===== config.mk =====
export PLATFORM = asap7
export DESIGN_NAME = multu_hilo_unit
export DESIGN_NICKNAME = d
export VERILOG_FILES = /design/src/rtl/multu_hilo_unit.sv
export SDC_FILE = /design/constraint.sdc
export NUM_CORES = 1
export LEC_CHECK = 0
export ABC_AREA = 1
export ABC_CLOCK_PERIOD_IN_PS = 2440
export BUFFER_PORTS_ARGS = -buffer_cell BUFx2_ASAP7_75t_R
export CORE_MARGIN = 1
export CORE_UTILIZATION = 60
export CORNER = TC
export DETAILED_ROUTE_END_ITERATION = 10
export PLACE_DENSITY = 0.81
export SYNTH_ARGS = -nofsm -noshare
export SYNTH_HDL_FRONTEND = slang
export SYNTH_SLANG_ARGS = --single-unit

===== constraint.sdc =====
# times in ps, capacitances in fF
create_clock -name clk -period 2440 [get_ports clk]
set_clock_uncertainty 5 [all_clocks]
set_input_delay 244 -clock clk [delete_from_list [all_inputs] [get_ports clk]]
set_output_delay 244 -clock clk [all_outputs]
set_load 10 [all_outputs]

===== src/rtl/multu_hilo_unit.sv =====
// multu_hilo_unit -- sequential unsigned shift-add multiplier with HI/LO registers and a registered read port.
// Revision 1.0
`default_nettype none

module multu_hilo_unit #(
  parameter logic [5:0] MULTU = 6'd25,
  parameter logic [5:0] HI    = 6'd61,
  parameter logic [5:0] LO    = 6'd60,
  parameter int         WIDTH = 32
) (
  input  logic             clk,
  input  logic             reset,
  input  logic [5:0]       signal,
  input  logic [WIDTH-1:0] dataA,
  input  logic [WIDTH-1:0] dataB,
  output logic             busy,
  output logic             done,
  output logic [WIDTH-1:0] hiOut,
  output logic [WIDTH-1:0] loOut,
  output logic [WIDTH-1:0] dataOut
);

  localparam int             CW   = $clog2(WIDTH);
  localparam logic [CW-1:0]  LAST = CW'(WIDTH - 1);

  typedef enum logic [0:0] {
    IDLE = 1'b0,
    RUN  = 1'b1
  } state_t;

  state_t               state;
  logic [CW-1:0]        count;
  logic [2*WIDTH-1:0]   mcand;
  logic [WIDTH-1:0]     mplier;
  logic [2*WIDTH-1:0]   product;
  logic [WIDTH-1:0]     hi_reg;
  logic [WIDTH-1:0]     lo_reg;
  logic [WIDTH-1:0]     read_reg;
  logic                 busy_reg;
  logic                 done_reg;
  logic [2*WIDTH-1:0]   sum;

  // Post-add product of the current iteration; also the final product on the last one.
  assign sum = mplier[0] ? (product + mcand) : product;

  always_ff @(posedge clk or posedge reset) begin
    if (reset) begin
      state    <= IDLE;
      count    <= '0;
      mcand    <= '0;
      mplier   <= '0;
      product  <= '0;
      hi_reg   <= '0;
      lo_reg   <= '0;
      read_reg <= '0;
      busy_reg <= 1'b0;
      done_reg <= 1'b0;
    end else begin
      done_reg <= 1'b0;

      // Reads sample HI/LO before any completion write on this same edge.
      if (signal == HI) begin
        read_reg <= hi_reg;
      end else if (signal == LO) begin
        read_reg <= lo_reg;
      end

      case (state)
        IDLE: begin
          if (signal == MULTU) begin
            mcand    <= {{WIDTH{1'b0}}, dataA};
            mplier   <= dataB;
            product  <= '0;
            count    <= '0;
            state    <= RUN;
            busy_reg <= 1'b1;
          end
        end
        RUN: begin
          product <= sum;
          mcand   <= mcand << 1;
          mplier  <= mplier >> 1;
          count   <= count + CW'(1);
          if (count == LAST) begin
            hi_reg   <= sum[2*WIDTH-1:WIDTH];
            lo_reg   <= sum[WIDTH-1:0];
            state    <= IDLE;
            busy_reg <= 1'b0;
            done_reg <= 1'b1;
          end
        end
        default: state <= IDLE;
      endcase
    end
  end

  assign busy    = busy_reg;
  assign done    = done_reg;
  assign hiOut   = hi_reg;
  assign loOut   = lo_reg;
  assign dataOut = read_reg;

endmodule

`default_nettype wire


## Word level (Yosys, flattened, before mapping)

Index checks and enable logic that the tools add are counted.

- Output and inout port bits: 98
- Register bits: 264
- Bits of input ports: 72

- Bitwise operators: 1
- $add $sub $neg: 2
- Muxes and demuxes: 19
- Reduce and logical (&&, ||, !) cells: 3
- Equal/unequal tests: 6

Operator list:

| cell | count |
|---|---|
| case mux 64 bit (2 select lines) | 2 |
| two-way mux 64 bit | 3 |
| two-way mux 32 bit | 3 |
| adder 64 bit | 1 |
| case mux 32 bit (2 select lines) | 1 |
| == test 6 bit (second input constant) | 2 |
| case mux 5 bit (2 select lines) | 1 |
| == test 6 x 5 -> 1 bit (second input constant) | 1 |
| two-way mux 1 bit | 6 |
| adder 5 x 1 -> 5 bit (second input constant) | 1 |
| == test 5 bit (second input constant) | 1 |
| two-way mux 5 bit | 1 |
| case mux 1 bit (2 select lines) | 2 |
| AND reduction 2 bit | 2 |
| inequality test 2 x 1 -> 1 bit (second input constant) | 1 |
| inequality test 2 bit (second input constant) | 1 |
| nonzero test 2 bit | 1 |
| inverter 1 bit | 1 |

## Depth between registers and ports, before layout

Gate-level depths: netlist of run 1.

- Depth in word-level cells: 3
- Mapped depth: 14
- Gate-level depth less buffers: 14

## Least setup slack after synthesis of run 1

OpenSTA, ideal clock, no wires.

- Kind: input to register
- Start point: input signal[4]
- End point: register mplier[10]
- Path buffers: 2
- Arrival time: 456.2 ps
- Setup slack: 1970.3 ps
- Setup time: 8.5 ps
- Cell stages on the path: 8
- Cell sequence: INVx1 -> NOR2x1 -> AND5x1 -> NOR2x1 -> BUFx2 -> BUFx2 -> AO22x1 -> AO21x1

- Word-level cells in the longest chain between the ends: 2

Ends and longest elaborated chain:

| what | RTL line | text |
|---|---|---|
| start, declared | 13 | `input logic [5:0] signal,` |
| == test 6 x 5 -> 1 bit | 70 | `if (signal == MULTU) begin` |
| inequality test 2 bit (no source line) | -- |  |
| end signal, assigned | 72 | `mplier <= dataB;` |
| end signal, assigned | 82 | `mplier <= mplier >> 1;` |
| end, declared | 34 | `logic [WIDTH-1:0] mplier;` |

Every way passes these cells.
A chain may end at the register's enable or synchronous reset.

## Worst setup path in the final report of run 1

- Start point: input signal[0]
- End point: register mcand[30]

- Word-level cells in the longest chain between the ends: 2

Ends and longest elaborated chain:

| what | RTL line | text |
|---|---|---|
| == test 6 x 5 -> 1 bit | 70 |  |
| inequality test 2 bit (no source line) | -- |  |
| end signal, assigned | 71 | `mcand <= {{WIDTH{1'b0}}, dataA};` |
| end signal, assigned | 81 | `mcand <= mcand << 1;` |
| end, declared | 33 | `logic [2*WIDTH-1:0] mcand;` |

Every way passes these cells.

==> flow_metrics.tcl, run 1 <==
set metrics [dict create \
    ant_diodes 0 \
    grt_pass1_vias 18842 \
    timing.rr.end "hiOut[4]" \
    ctsLongestPathBuffers 3 \
    final_net_count 2663 \
    crit_path_end_kind "flip-flop" \
    cts_sinks 264 \
    fin_tns_setup_ps 0 \
    hold_start "loOut[29]" \
    yosys.area.top_type_share 0.3461 \
    final_cell_mix "372 x INVx1, 264 x DFFASRHQNx1, 264 x TIEHIx1" \
    min_period_ps 720.6 \
    finalPower_w 0.0005733 \
    report.final.hold_viol_count 0 \
    drc 0 \
    floorplan.die.width_um 23.95 \
    std_cell_rows 81 \
    yosysSeqAreaShare 0.3461 \
    cts.htree.levels 1 \
    route.detailed.vias_per_inst 7.567 \
    crit_path_frequent_cell "BUFx3" \
    drv_slew 47 \
    post-synth-top-area-cell "DFFASRHQNx1" \
    grt_use_total 0.1362 \
    worst_skew_late_latency_ps 89 \
    worst_hold_path.num_cells 1 \
    final_common_cell "INVx1" \
    cts_post_setup_buffers_inserted 0 \
    report.final.setup_viol 0 \
    slowest_delay_ps 135 \
    worst_ep_required_time_ps 2511 \
    reg_top3 "mcand x64, product x64" \
    tightestPinTransition_ps 355.9 \
    iteration_count_of_the_initial_detailed_routing_pass 4 \
    failed_checks "max-slew violations" \
    post_synth_num_cell_types 41 \
    hold_end "loOut[29]" \
    global_route_wire_length_before_repair_um 10180 \
    total_leakage_power_nw 230.4 \
    power-per-cell-area_nw_per_um2 1805 \
    holdCritPathClass "reg2reg" \
    cap_viol_max_count 0 \
    crit_path_cell_trace "BUFx2, BUFx3, AND5x1, NOR2x1, BUFx3, AO22x1, AO21x1" \
    cts_hold_buf 0 \
    drt-initial-drc-count 499 \
    hpwlAfterDp_um 5254 \
    crit_slowest_cell "AND5x1" \
    syn-cell-area_sq_um 289.1 \
    global_route_total_overflow 0 \
    critPathLaunchType "input port" \
    netlist_top_cells_area "DFFASRHQNx1 35%, OAI21x1 8.7%, AOI21x1 8.7%" \
    drt_wl_total_um 6601 \
    drive_above_1_share 0.1804 \
    regToRegStartpoint "mplier[0]" \
    async_reset_ff_frac 1.000 \
    fp.dieH_um 23.95 \
    yosys_register_bits 264 \
    r2r.worst_path.cells 6 \
    ff_to_ff_setup_slack_ps 1957 \
    cts_repair_resize_count 0 \
    cts_tree "done" \
    worst_path_dominant_cell_family "buffers and inverters" \
    start_util 0.6030 \
    final_core_utilization 0.6625 \
    post_synth.cell_area_avg_sq_um 0.1301 \
    io_pins 170 \
    gp_congestion 0.7042 \
    ys_dominant_reg_cell "DFFASRHQNx1" \
    fin_crit_sh 0.2953 \
    grt_start_max_net_pins 113 \
    power.ir.vdd_worst_mv 1.188 \
    post_synth_inst_count 2223 \
    worst_ep_arrival_time_ps 791 \
    rsz_0062_raised_after_global_routing "false" \
    run_status "finished, violations left" \
    syn_to_final_growth_pct 9.874 \
    critical_path.max_fanout 112 \
    worst-path-buf-inv 3 \
    yosysWarnings 1 \
    cts_buffers 16 \
    ant_nets_after_route 0 \
    max_slew_margin -0.1123 \
    fp.dieArea_sq_um 573.7 \
    io_buffer_count 169 \
    vias 20899 \
    avgRoutedWirePerCell_um 2.390 \
    clk_pin_slew_worst_paths_ps 19 \
    cts_root_buf "BUFx8" \
    floorplan.core_area_sq_um 479.5 \
    timing_worst_setup_path_type "in2reg" \
    maxClockFrequency_mhz 1388 \
]
[Yosys cell counts (32+ instances only)]
| library cell | number |
|---|---|
| AOI21x1 | 215 |
| XOR2x2 | 39 |
| AO22x1 | 98 |
| NOR2x2 | 34 |
| XNOR2x2 | 45 |
| NOR2x1 | 260 |
| INVx1 | 376 |
| NAND2x1 | 163 |
| AOI211x1 | 32 |
| OAI21x1 | 216 |
| AND2x2 | 62 |
| DFFASRHQNx1 | 264 |
| AO21x1 | 144 |
| BUFx2 | 80 |
[per-layer routing]
metal / global-route usage / vias to the layer above / wire [um]
M2: 0.3391 / 11629 / 2351
M3: 0.2723 / 1484 / 3223
M7: 0 / - / 0
M4: 0.03255 / 150 / 856
M5: 0.02425 / 4 / 168
M1: - / 7632 / -
M6: 0.0003197 / 0 / 2
[power breakdown]
| part | internal [W] | switching [W] | leakage (nW) |
|---|---|---|---|
| combinational | 0.000114 | 0.000183 | 181 |
| clock | 0.0000509 | 0.0000472 | 9.66 |
| sequential | 0.000135 | 0.0000423 | 39.3 |
[worst max-delay path by stage]
stage,startpoint,to,slack (ps),cells after the start
2_1_floorplan,reset,busy,1462,1
5_1_grt,signal[0],mcand[30],1723,7
6_report,signal[0],mcand[30],1719,7
3_3_place_gp,signal[0],mplier[24],1689,7
4_1_cts,signal[0],mcand[24],1768,7
3_5_place_dp,signal[0],mplier[13],1680,7
[area by class of cell]
type / instances / area [sq um]
clock buffers: 22 / 5.774
clock inverters: 6 / 0.7582
fillers: 2484 / 161.8
inverters: 390 / 17.44
multi-input cells: 1473 / 163.7
flip-flops and latches: 264 / 100.1
well taps: 162 / 4.724
tie cells: 264 / 11.55
repair buffers: 181 / 13.60
[stage by stage]
stage | hold WS [ps] | worst slack, ps | std cells | instance area, sq um
after CTS | 53.23 | 1768 | 2762 | 317.7
after global routing | 54.21 | 1723 | 2762 | 317.7
after floorplan | 50.94 | 1462 | 2486 | 300.6
after global placement | 53.52 | 1689 | 2734 | 311.1
after detailed placement | 53.36 | 1680 | 2734 | 311.1
final | 53.25 | 1719 | 2762 | 317.7
[kinds of logic (layout without fill, tap and decap cells)]
group	count (synthesis)	in the layout	share of synthesized area
xor gates and xnor gates	109	109	0.06172
adders and majority gates	5	5	0.002521
AOI/OAI and AO/OA	772	772	0.3106
and+or+nand+nor	587	587	0.1915
DFF	264	264	0.3461
buffers and inverters	485	599	0.08734
other	1	264	0.0001513
Note: power is estimated with default switching activity, not from simulation.
==> inputs of run 2 (changes only) <==
==> config.mk (replaced) <==
export PLATFORM = asap7
export DESIGN_NAME = multu_hilo_unit
export DESIGN_NICKNAME = d
export VERILOG_FILES = /design/src/rtl/multu_hilo_unit.sv
export SDC_FILE = /design/constraint.sdc
export NUM_CORES = 1
export LEC_CHECK = 0
export ABC_AREA = 0
export ABC_CLOCK_PERIOD_IN_PS = 580
export BUFFER_PORTS_ARGS = -buffer_cell BUFx2_ASAP7_75t_R
export CORE_MARGIN = 1
export CORE_UTILIZATION = 56
export CORNER = TC
export DETAILED_ROUTE_END_ITERATION = 10
export PLACE_DENSITY = 0.8
export SYNTH_ARGS = -nofsm -noshare
export SYNTH_HDL_FRONTEND = slang
export SYNTH_SLANG_ARGS = --single-unit
==> constraint.sdc (replaced) <==
# times in ps, capacitances in fF
create_clock -name clk -period 580 [get_ports clk]
set_clock_uncertainty 5 [all_clocks]
set_input_delay 58 -clock clk [delete_from_list [all_inputs] [get_ports clk]]
set_output_delay 58 -clock clk [all_outputs]
set_load 10 [all_outputs]
==> run 2 against run 1 <==
Against the previous run: the run ends with negative hold slack, max-slew violations unresolved; design area fell by 3.1%; combinational power rose to 8.8 times the previous value; synthesized area fell by 2.1%; hold slack got worse by 54 ps; final cell count fell by 7.8%; setup slack got worse by 1600 ps; die area rose by 4.4%; routed wire length fell by 2.0%; power rose to 7.1 times the previous value; largest cell class unchanged; largest power group unchanged.
==> flow_metrics.tcl, run 2 <==
set metrics [dict create \
    std_cell_rows 82 \
    r2r.worst_path.cells 12 \
    route.detailed.vias_per_inst 7.985 \
    power-per-cell-area_nw_per_um2 13200 \
    fp.dieH_um 24.48 \
    finalPower_w 0.004063 \
    yosysSeqAreaShare 0.3537 \
    synth_common_cells "264 x DFFASRHQNx1, 205 x NAND2x1, 184 x INVx1" \
    vias 20339 \
    cts_root_buf "BUFx8" \
    avgRoutedWirePerCell_um 2.540 \
    setup_ws_ps 88.30 \
    gp_congestion 0.6143 \
    yosysWarnings 1 \
    drv_slew 16 \
    post-synth-top-area-cell "DFFASRHQNx1" \
    drive_above_1_share 0.3303 \
    ff_to_ff_setup_slack_ps 88 \
    worst_ep_required_time_ps 650 \
    critPathLaunchType "flip-flop" \
    regToRegStartpoint "mcand[0]" \
    cts_tree "done" \
    power.ir.vdd_worst_mv 4.806 \
    ant_diodes 0 \
    async_reset_ff_frac 1.000 \
    final_net_count 2447 \
    iteration_count_of_the_initial_detailed_routing_pass 4 \
    timing.rr.end "product[54]" \
    register_area_sq_um 100.1 \
    drt_wl_total_um 6470 \
    wirelength_m2_um 2260 \
    worst_skew_late_latency_ps 86 \
    grt_pass1_vias 17766 \
    fp.dieArea_sq_um 599.2 \
    cap_viol_max_count 0 \
    maxClockFrequency_mhz 2034 \
    grt_use_total 0.1285 \
    num-fill-cells 2514 \
    global_route_total_overflow 0 \
    setup.worst_path.start "mcand[0]" \
    whs_ps -0.9059 \
    grt_start_max_net_pins 132 \
    ctsLongestPathBuffers 3 \
    detailroute.wirelength.m3_um 3236 \
    post_synth.cell_area_avg_sq_um 0.1369 \
    detailroute.wirelength.m4_um 895 \
    report.final.hold_viol_count 2 \
    max_slew_margin -0.007842 \
    fin_tns_setup_ps 0 \
    drt-initial-drc-count 604 \
    start_util 0.5703 \
    post_synth_inst_count 2067 \
    report.final.setup_viol 0 \
    global_route_wire_length_before_repair_um 9886 \
    yosys_register_bits 264 \
    io_pins 170 \
    reg_top3 "mcand x64, product x64" \
    drc 0 \
    hpwlAfterDp_um 4918 \
    netlist_top_cells_area "DFFASRHQNx1 35%, NAND2x1 6.3%, XNOR2x2 5.2%" \
    placement.setup.worst_slack_ps 102.8 \
    critical_path.max_fanout 5 \
    floorplan.core_area_sq_um 496.2 \
    io_buffer_count 169 \
    cts_buffers 16 \
    fin_crit_sh 0.8478 \
    cts.htree.levels 1 \
    failed_checks "negative hold slack, max-slew violations" \
    holdCritPathClass "in2async" \
    min_period_ps 491.7 \
    cts_repair_resize_count 0 \
    tightestPinTransition_ps 322.5 \
    ant_nets_after_route 0 \
    floorplan.die.width_um 24.48 \
    total_leakage_power_nw 228.2 \
    timing_worst_setup_path_type "reg2reg" \
    run_status "finished, violations left" \
    finalNonFillerCells 2547 \
    yosys.area.top_type_share 0.3537 \
    syn_to_final_growth_pct 8.786 \
    syn-cell-area_sq_um 283.0 \
    ys_dominant_reg_cell "DFFASRHQNx1" \
    crit_path_end_kind "flip-flop" \
    dp_cells 2517 \
    final_cell_mix "264 x DFFASRHQNx1, 264 x TIEHIx1, 205 x NAND2x1" \
    cts_sinks 264 \
    synth_most_common_cell "DFFASRHQNx1" \
    post_synth_num_cell_types 44 \
    clk_pin_slew_worst_paths_ps 19 \
    rsz_0062_raised_after_global_routing "false" \
    multi_input_area_sq_um 162.2 \
    worst_ep_arrival_time_ps 561 \
]
-- run 2: changes by cell type after synthesis, sizes merged, moves of 44 or more --
cell,change
OAI21,-118
BUF,+69
OA211,+74
INV,-206
OA21,+44
AOI21,-117
AO22,-78
NOR2,-237
AND4,+51
AND2,+74
-- run 2: layout make-up --
| class | count | area share |
|---|---|---|
| multi-input cells | 1454 | 0.5268 |
| repair buffers | 190 | 0.04831 |
| well taps | 164 | 0.01554 |
| tie cells | 264 | 0.03751 |
| flip-flops and latches | 264 | 0.3251 |
| inverters | 184 | 0.02671 |
| clock buffers | 22 | 0.01847 |
| clock inverters | 5 | 0.001516 |
-- run 2: timing repair --
item,CTS,global route
setup buffers,0,0
endpoints found under the hold margin,8,0
hold buffers,3,0
endpoints found under the setup margin,0,0
-- run 2: cell families after synthesis --
| group | after synthesis | share of synthesized area |
|---|---|---|
| AOI/OAI and AO/OA | 608 | 0.2533 |
| xor gates and xnor gates | 167 | 0.09486 |
| adders and majority gates | 46 | 0.02159 |
| buffers and inverters | 348 | 0.07307 |
| DFF | 264 | 0.3537 |
| other | 1 | 0.0001546 |
| and+or+nand+nor | 633 | 0.2033 |
-- run 2: worst max-delay path by stage --
stage                              to  slack, ps  cells after the start
after detailed placement  product[54]        103                     12
after floorplan           product[62]        138                     12
after global placement    product[54]        110                     12
final                     product[54]         88                     12
after global routing      product[54]         81                     12
after CTS                 product[54]         97                     12
-- run 2: power by group --
group	switching [W]	internal, W
Clock	0.000192	0.000208
Sequential	0.000327	0.000715
Combinational	0.00135	0.00127
-- run 2: metrics by stage --
step	area [sq um]	util
3_5_place_dp	301.4	0.6076
4_1_cts	307.8	0.6204
5_1_grt	307.8	0.6204
3_3_place_gp	301.4	0.6076
2_1_floorplan	294.5	-
6_report	307.8	0.6204
-- run 2: worst max-delay path: stages (launching register included) --
cell,delay [ps]
DFFASRHQNx1,81
NOR2x1,25
FAx1,37
MAJx2,33
MAJx2,29
OAI22x1,25
OA21x2,36
AO222x2,51
OR2x2,31
AO21x1,26
XOR2x2,30
OR3x1,34
AO32x1,34
-- run 2: per-layer routing --
| layer | track usage | vias to the layer above | share of wire |
|---|---|---|---|
| M7 | 0 | - | 0 |
| M6 | 0 | 0 | 0 |
| M5 | 0.01309 | 0 | 0.012 |
| M4 | 0.03050 | 92 | 0.14 |
| M3 | 0.2661 | 1472 | 0.50 |
| M2 | 0.3166 | 11423 | 0.35 |
| M1 | - | 7352 | - |
==> inputs of run 3 (changes only) <==
--- a/config.mk
+++ b/config.mk
@@ -6,13 +6,13 @@
 export NUM_CORES = 1
 export LEC_CHECK = 0
 export ABC_AREA = 0
-export ABC_CLOCK_PERIOD_IN_PS = 580
+export ABC_CLOCK_PERIOD_IN_PS = 490
 export BUFFER_PORTS_ARGS = -buffer_cell BUFx2_ASAP7_75t_R
 export CORE_MARGIN = 1
-export CORE_UTILIZATION = 56
+export CORE_UTILIZATION = 60
 export CORNER = TC
 export DETAILED_ROUTE_END_ITERATION = 10
-export PLACE_DENSITY = 0.8
+export PLACE_DENSITY = 0.81
 export SYNTH_ARGS = -nofsm -noshare
 export SYNTH_HDL_FRONTEND = slang
 export SYNTH_SLANG_ARGS = --single-unit
==> constraint.sdc (replaced) <==
# times in ps, capacitances in fF
create_clock -name clk -period 490 [get_ports clk]
set_clock_uncertainty 5 [all_clocks]
set_input_delay 49 -clock clk [delete_from_list [all_inputs] [get_ports clk]]
set_output_delay 49 -clock clk [all_outputs]
set_load 10 [all_outputs]
==> run 3 against run 2 <==
Against the previous run: register-to-register slack lost 75 ps; non-clock buffer count rose by 138; largest cell class unchanged; core utilization rose by 6.3 points; final cell count grew 5.3%; the run now ends clean; die area is 6.1% lower; sequential cell count unchanged; hold slack better by 3.4 ps; highest routed layer is now M7; critical endpoint is now product[50].
==> flow_metrics.tcl, run 3 (synthesis gave the netlist of run 2 again) <==
set metrics [dict create \
    ant_nets_after_route 0 \
    critical_path.max_fanout 5 \
    num-fill-cells 2339 \
    hpwlAfterDp_um 5156 \
    io_pins 170 \
    power.ir.vdd_worst_mv 5.893 \
    ctsLongestPathBuffers 3 \
    ant_diodes 0 \
    report.final.hold_viol_count 0 \
    cts_sinks 264 \
    total_leakage_power_nw 245.1 \
    setup_ws_ps 12.92 \
    drive_above_1_share 0.3672 \
    final_core_utilization 0.6838 \
    start_util 0.6050 \
    hold_end "mcand[6]" \
    grt_pass1_vias 18804 \
    timing_worst_setup_path_type "reg2reg" \
    worst_ep_required_time_ps 548 \
    critPathLaunchType "flip-flop" \
    rsz_0062_raised_after_global_routing "false" \
    cts_buffers 16 \
    global_route_wire_length_before_repair_um 10250 \
    timing.rr.end "product[50]" \
    cts_repair_resize_count 0 \
    grt_start_max_net_pins 142 \
    drc 0 \
    crit_path_end_kind "flip-flop" \
    final_net_count 2585 \
    r2r.worst_path.cells 12 \
    placement.setup.worst_slack_ps 26.43 \
    grt_use_total 0.1412 \
    avgRoutedWirePerCell_um 2.504 \
    vias 21151 \
    iteration_count_of_the_initial_detailed_routing_pass 4 \
    report.final.setup_viol 0 \
    final_cell_mix "264 x DFFASRHQNx1, 264 x TIEHIx1, 237 x BUFx2" \
    std_cell_rows 80 \
    clk_pin_slew_worst_paths_ps 17 \
    fp.dieH_um 23.72 \
    worst_skew_late_latency_ps 90 \
    cts_root_buf "BUFx8" \
    gp_congestion 0.6321 \
    cap_viol_max_count 0 \
    finish.instance_area_sq_um 319.8 \
    syn_to_final_growth_pct 13.04 \
    global_route_total_overflow 0 \
    fp.dieArea_sq_um 562.4 \
    drt-initial-drc-count 597 \
    reg_top3 "mcand x64, product x64" \
    max_slew_margin 0.3662 \
    worst_ep_arrival_time_ps 535 \
    ff_to_ff_setup_slack_ps 13 \
    hold_start "dataA[6]" \
    cts_post_setup_buffers_inserted 0 \
    cts.htree.levels 1 \
    holdCritPathClass "in2reg" \
    run_status "complete, no violations" \
    whs_ps 2.493 \
    power-per-cell-area_nw_per_um2 15500 \
    min_period_ps 477.1 \
    fin_tns_setup_ps 0 \
    worst_hold_path.num_cells 4 \
    io_buffer_count 169 \
    tightestPinTransition_ps 202.8 \
    drv_slew 0 \
    cts_tree "done" \
    regToRegStartpoint "product[1]" \
    floorplan.core_area_sq_um 467.7 \
    drt_wl_total_um 6715 \
    fin_crit_sh 0.9736 \
    route.detailed.vias_per_inst 7.886 \
    register_area_sq_um 100.1 \
    floorplan.die.width_um 23.72 \
    multi_input_area_sq_um 162.2 \
    maxClockFrequency_mhz 2096 \
    placement.cell_area_sq_um 307.9 \
]
[run 3: cell count changes in the layout (fill, tap and decap cells not counted)]
| cell | previous run | this run |
|---|---|---|
| BUFx6f | 7 | 15 |
| INVx3 | 1 | 2 |
| BUFx3 | 8 | 75 |
| BUFx24 | 0 | 1 |
| INVx4 | 2 | 3 |
| BUFx10 | 3 | 5 |
| INVx5 | 3 | 0 |
| BUFx2 | 174 | 237 |
| BUFx8 | 6 | 5 |
[run 3: cell type report]
cell class              instances  area share
clock buffers                  24     0.01956
clock inverters                 4    0.001003
inverters                     184     0.02571
multi-input cells            1454      0.5070
flip-flops and latches        264      0.3129
well taps                     160     0.01459
tie cells                     264     0.03610
repair buffers                328     0.08315
[run 3: worst max path at each step]
stage                     from     endpoint  depth (start not counted)
floorplan             mcand[0]  product[62]                         12
global placement    product[1]  product[54]                         12
detailed placement  product[1]  product[50]                         12
CTS                 product[1]  product[50]                         12
global route        product[1]  product[54]                         12
finish              product[1]  product[50]                         12
[run 3: power breakdown]
group / internal (W) / switching [W] / total [W]
Sequential: 0.000845 / 0.000275 / 0.00112
Combinational: 0.00159 / 0.00174 / 0.00334
Clock: 0.000270 / 0.000232 / 0.000502
Total: 0.00271 / 0.00225 / 0.00496
[run 3: timing repair]
action / CTS / global route
setup endpoints to repair: 0 / 0
hold endpoints to repair: 85 / 1
hold buffers: 66 / 1
[run 3: per-stage QoR]
stage | cells | power, W
after detailed placement | 2586 | 0.004407
after CTS | 2680 | 0.004914
final | 2682 | 0.004958
after global placement | 2586 | 0.004362
after global routing | 2682 | 0.005095
after floorplan | 2330 | 0.003960
[run 3: worst max-delay path, cell delays in order, from the launching register on]
cell and delay, ps:
DFFASRHQNx1 65, INVx1 27, FAx1 34, MAJx2 36, MAJx2 34, OAI22x1 33, OA211x2 37, OR3x1 32
AO211x2 39, XNOR2x2 34, AND2x2 20, XNOR2x2 30, AO22x1 23
[run 3: routing by layer]
layer	vias up	GRT usage	wire length, um
M4	125	0.03289	881
M1	7629	-	-
M7	-	0	1
M3	1588	0.2972	3396
M5	2	0.01894	129
M2	11805	0.3404	2305
M6	2	0	0
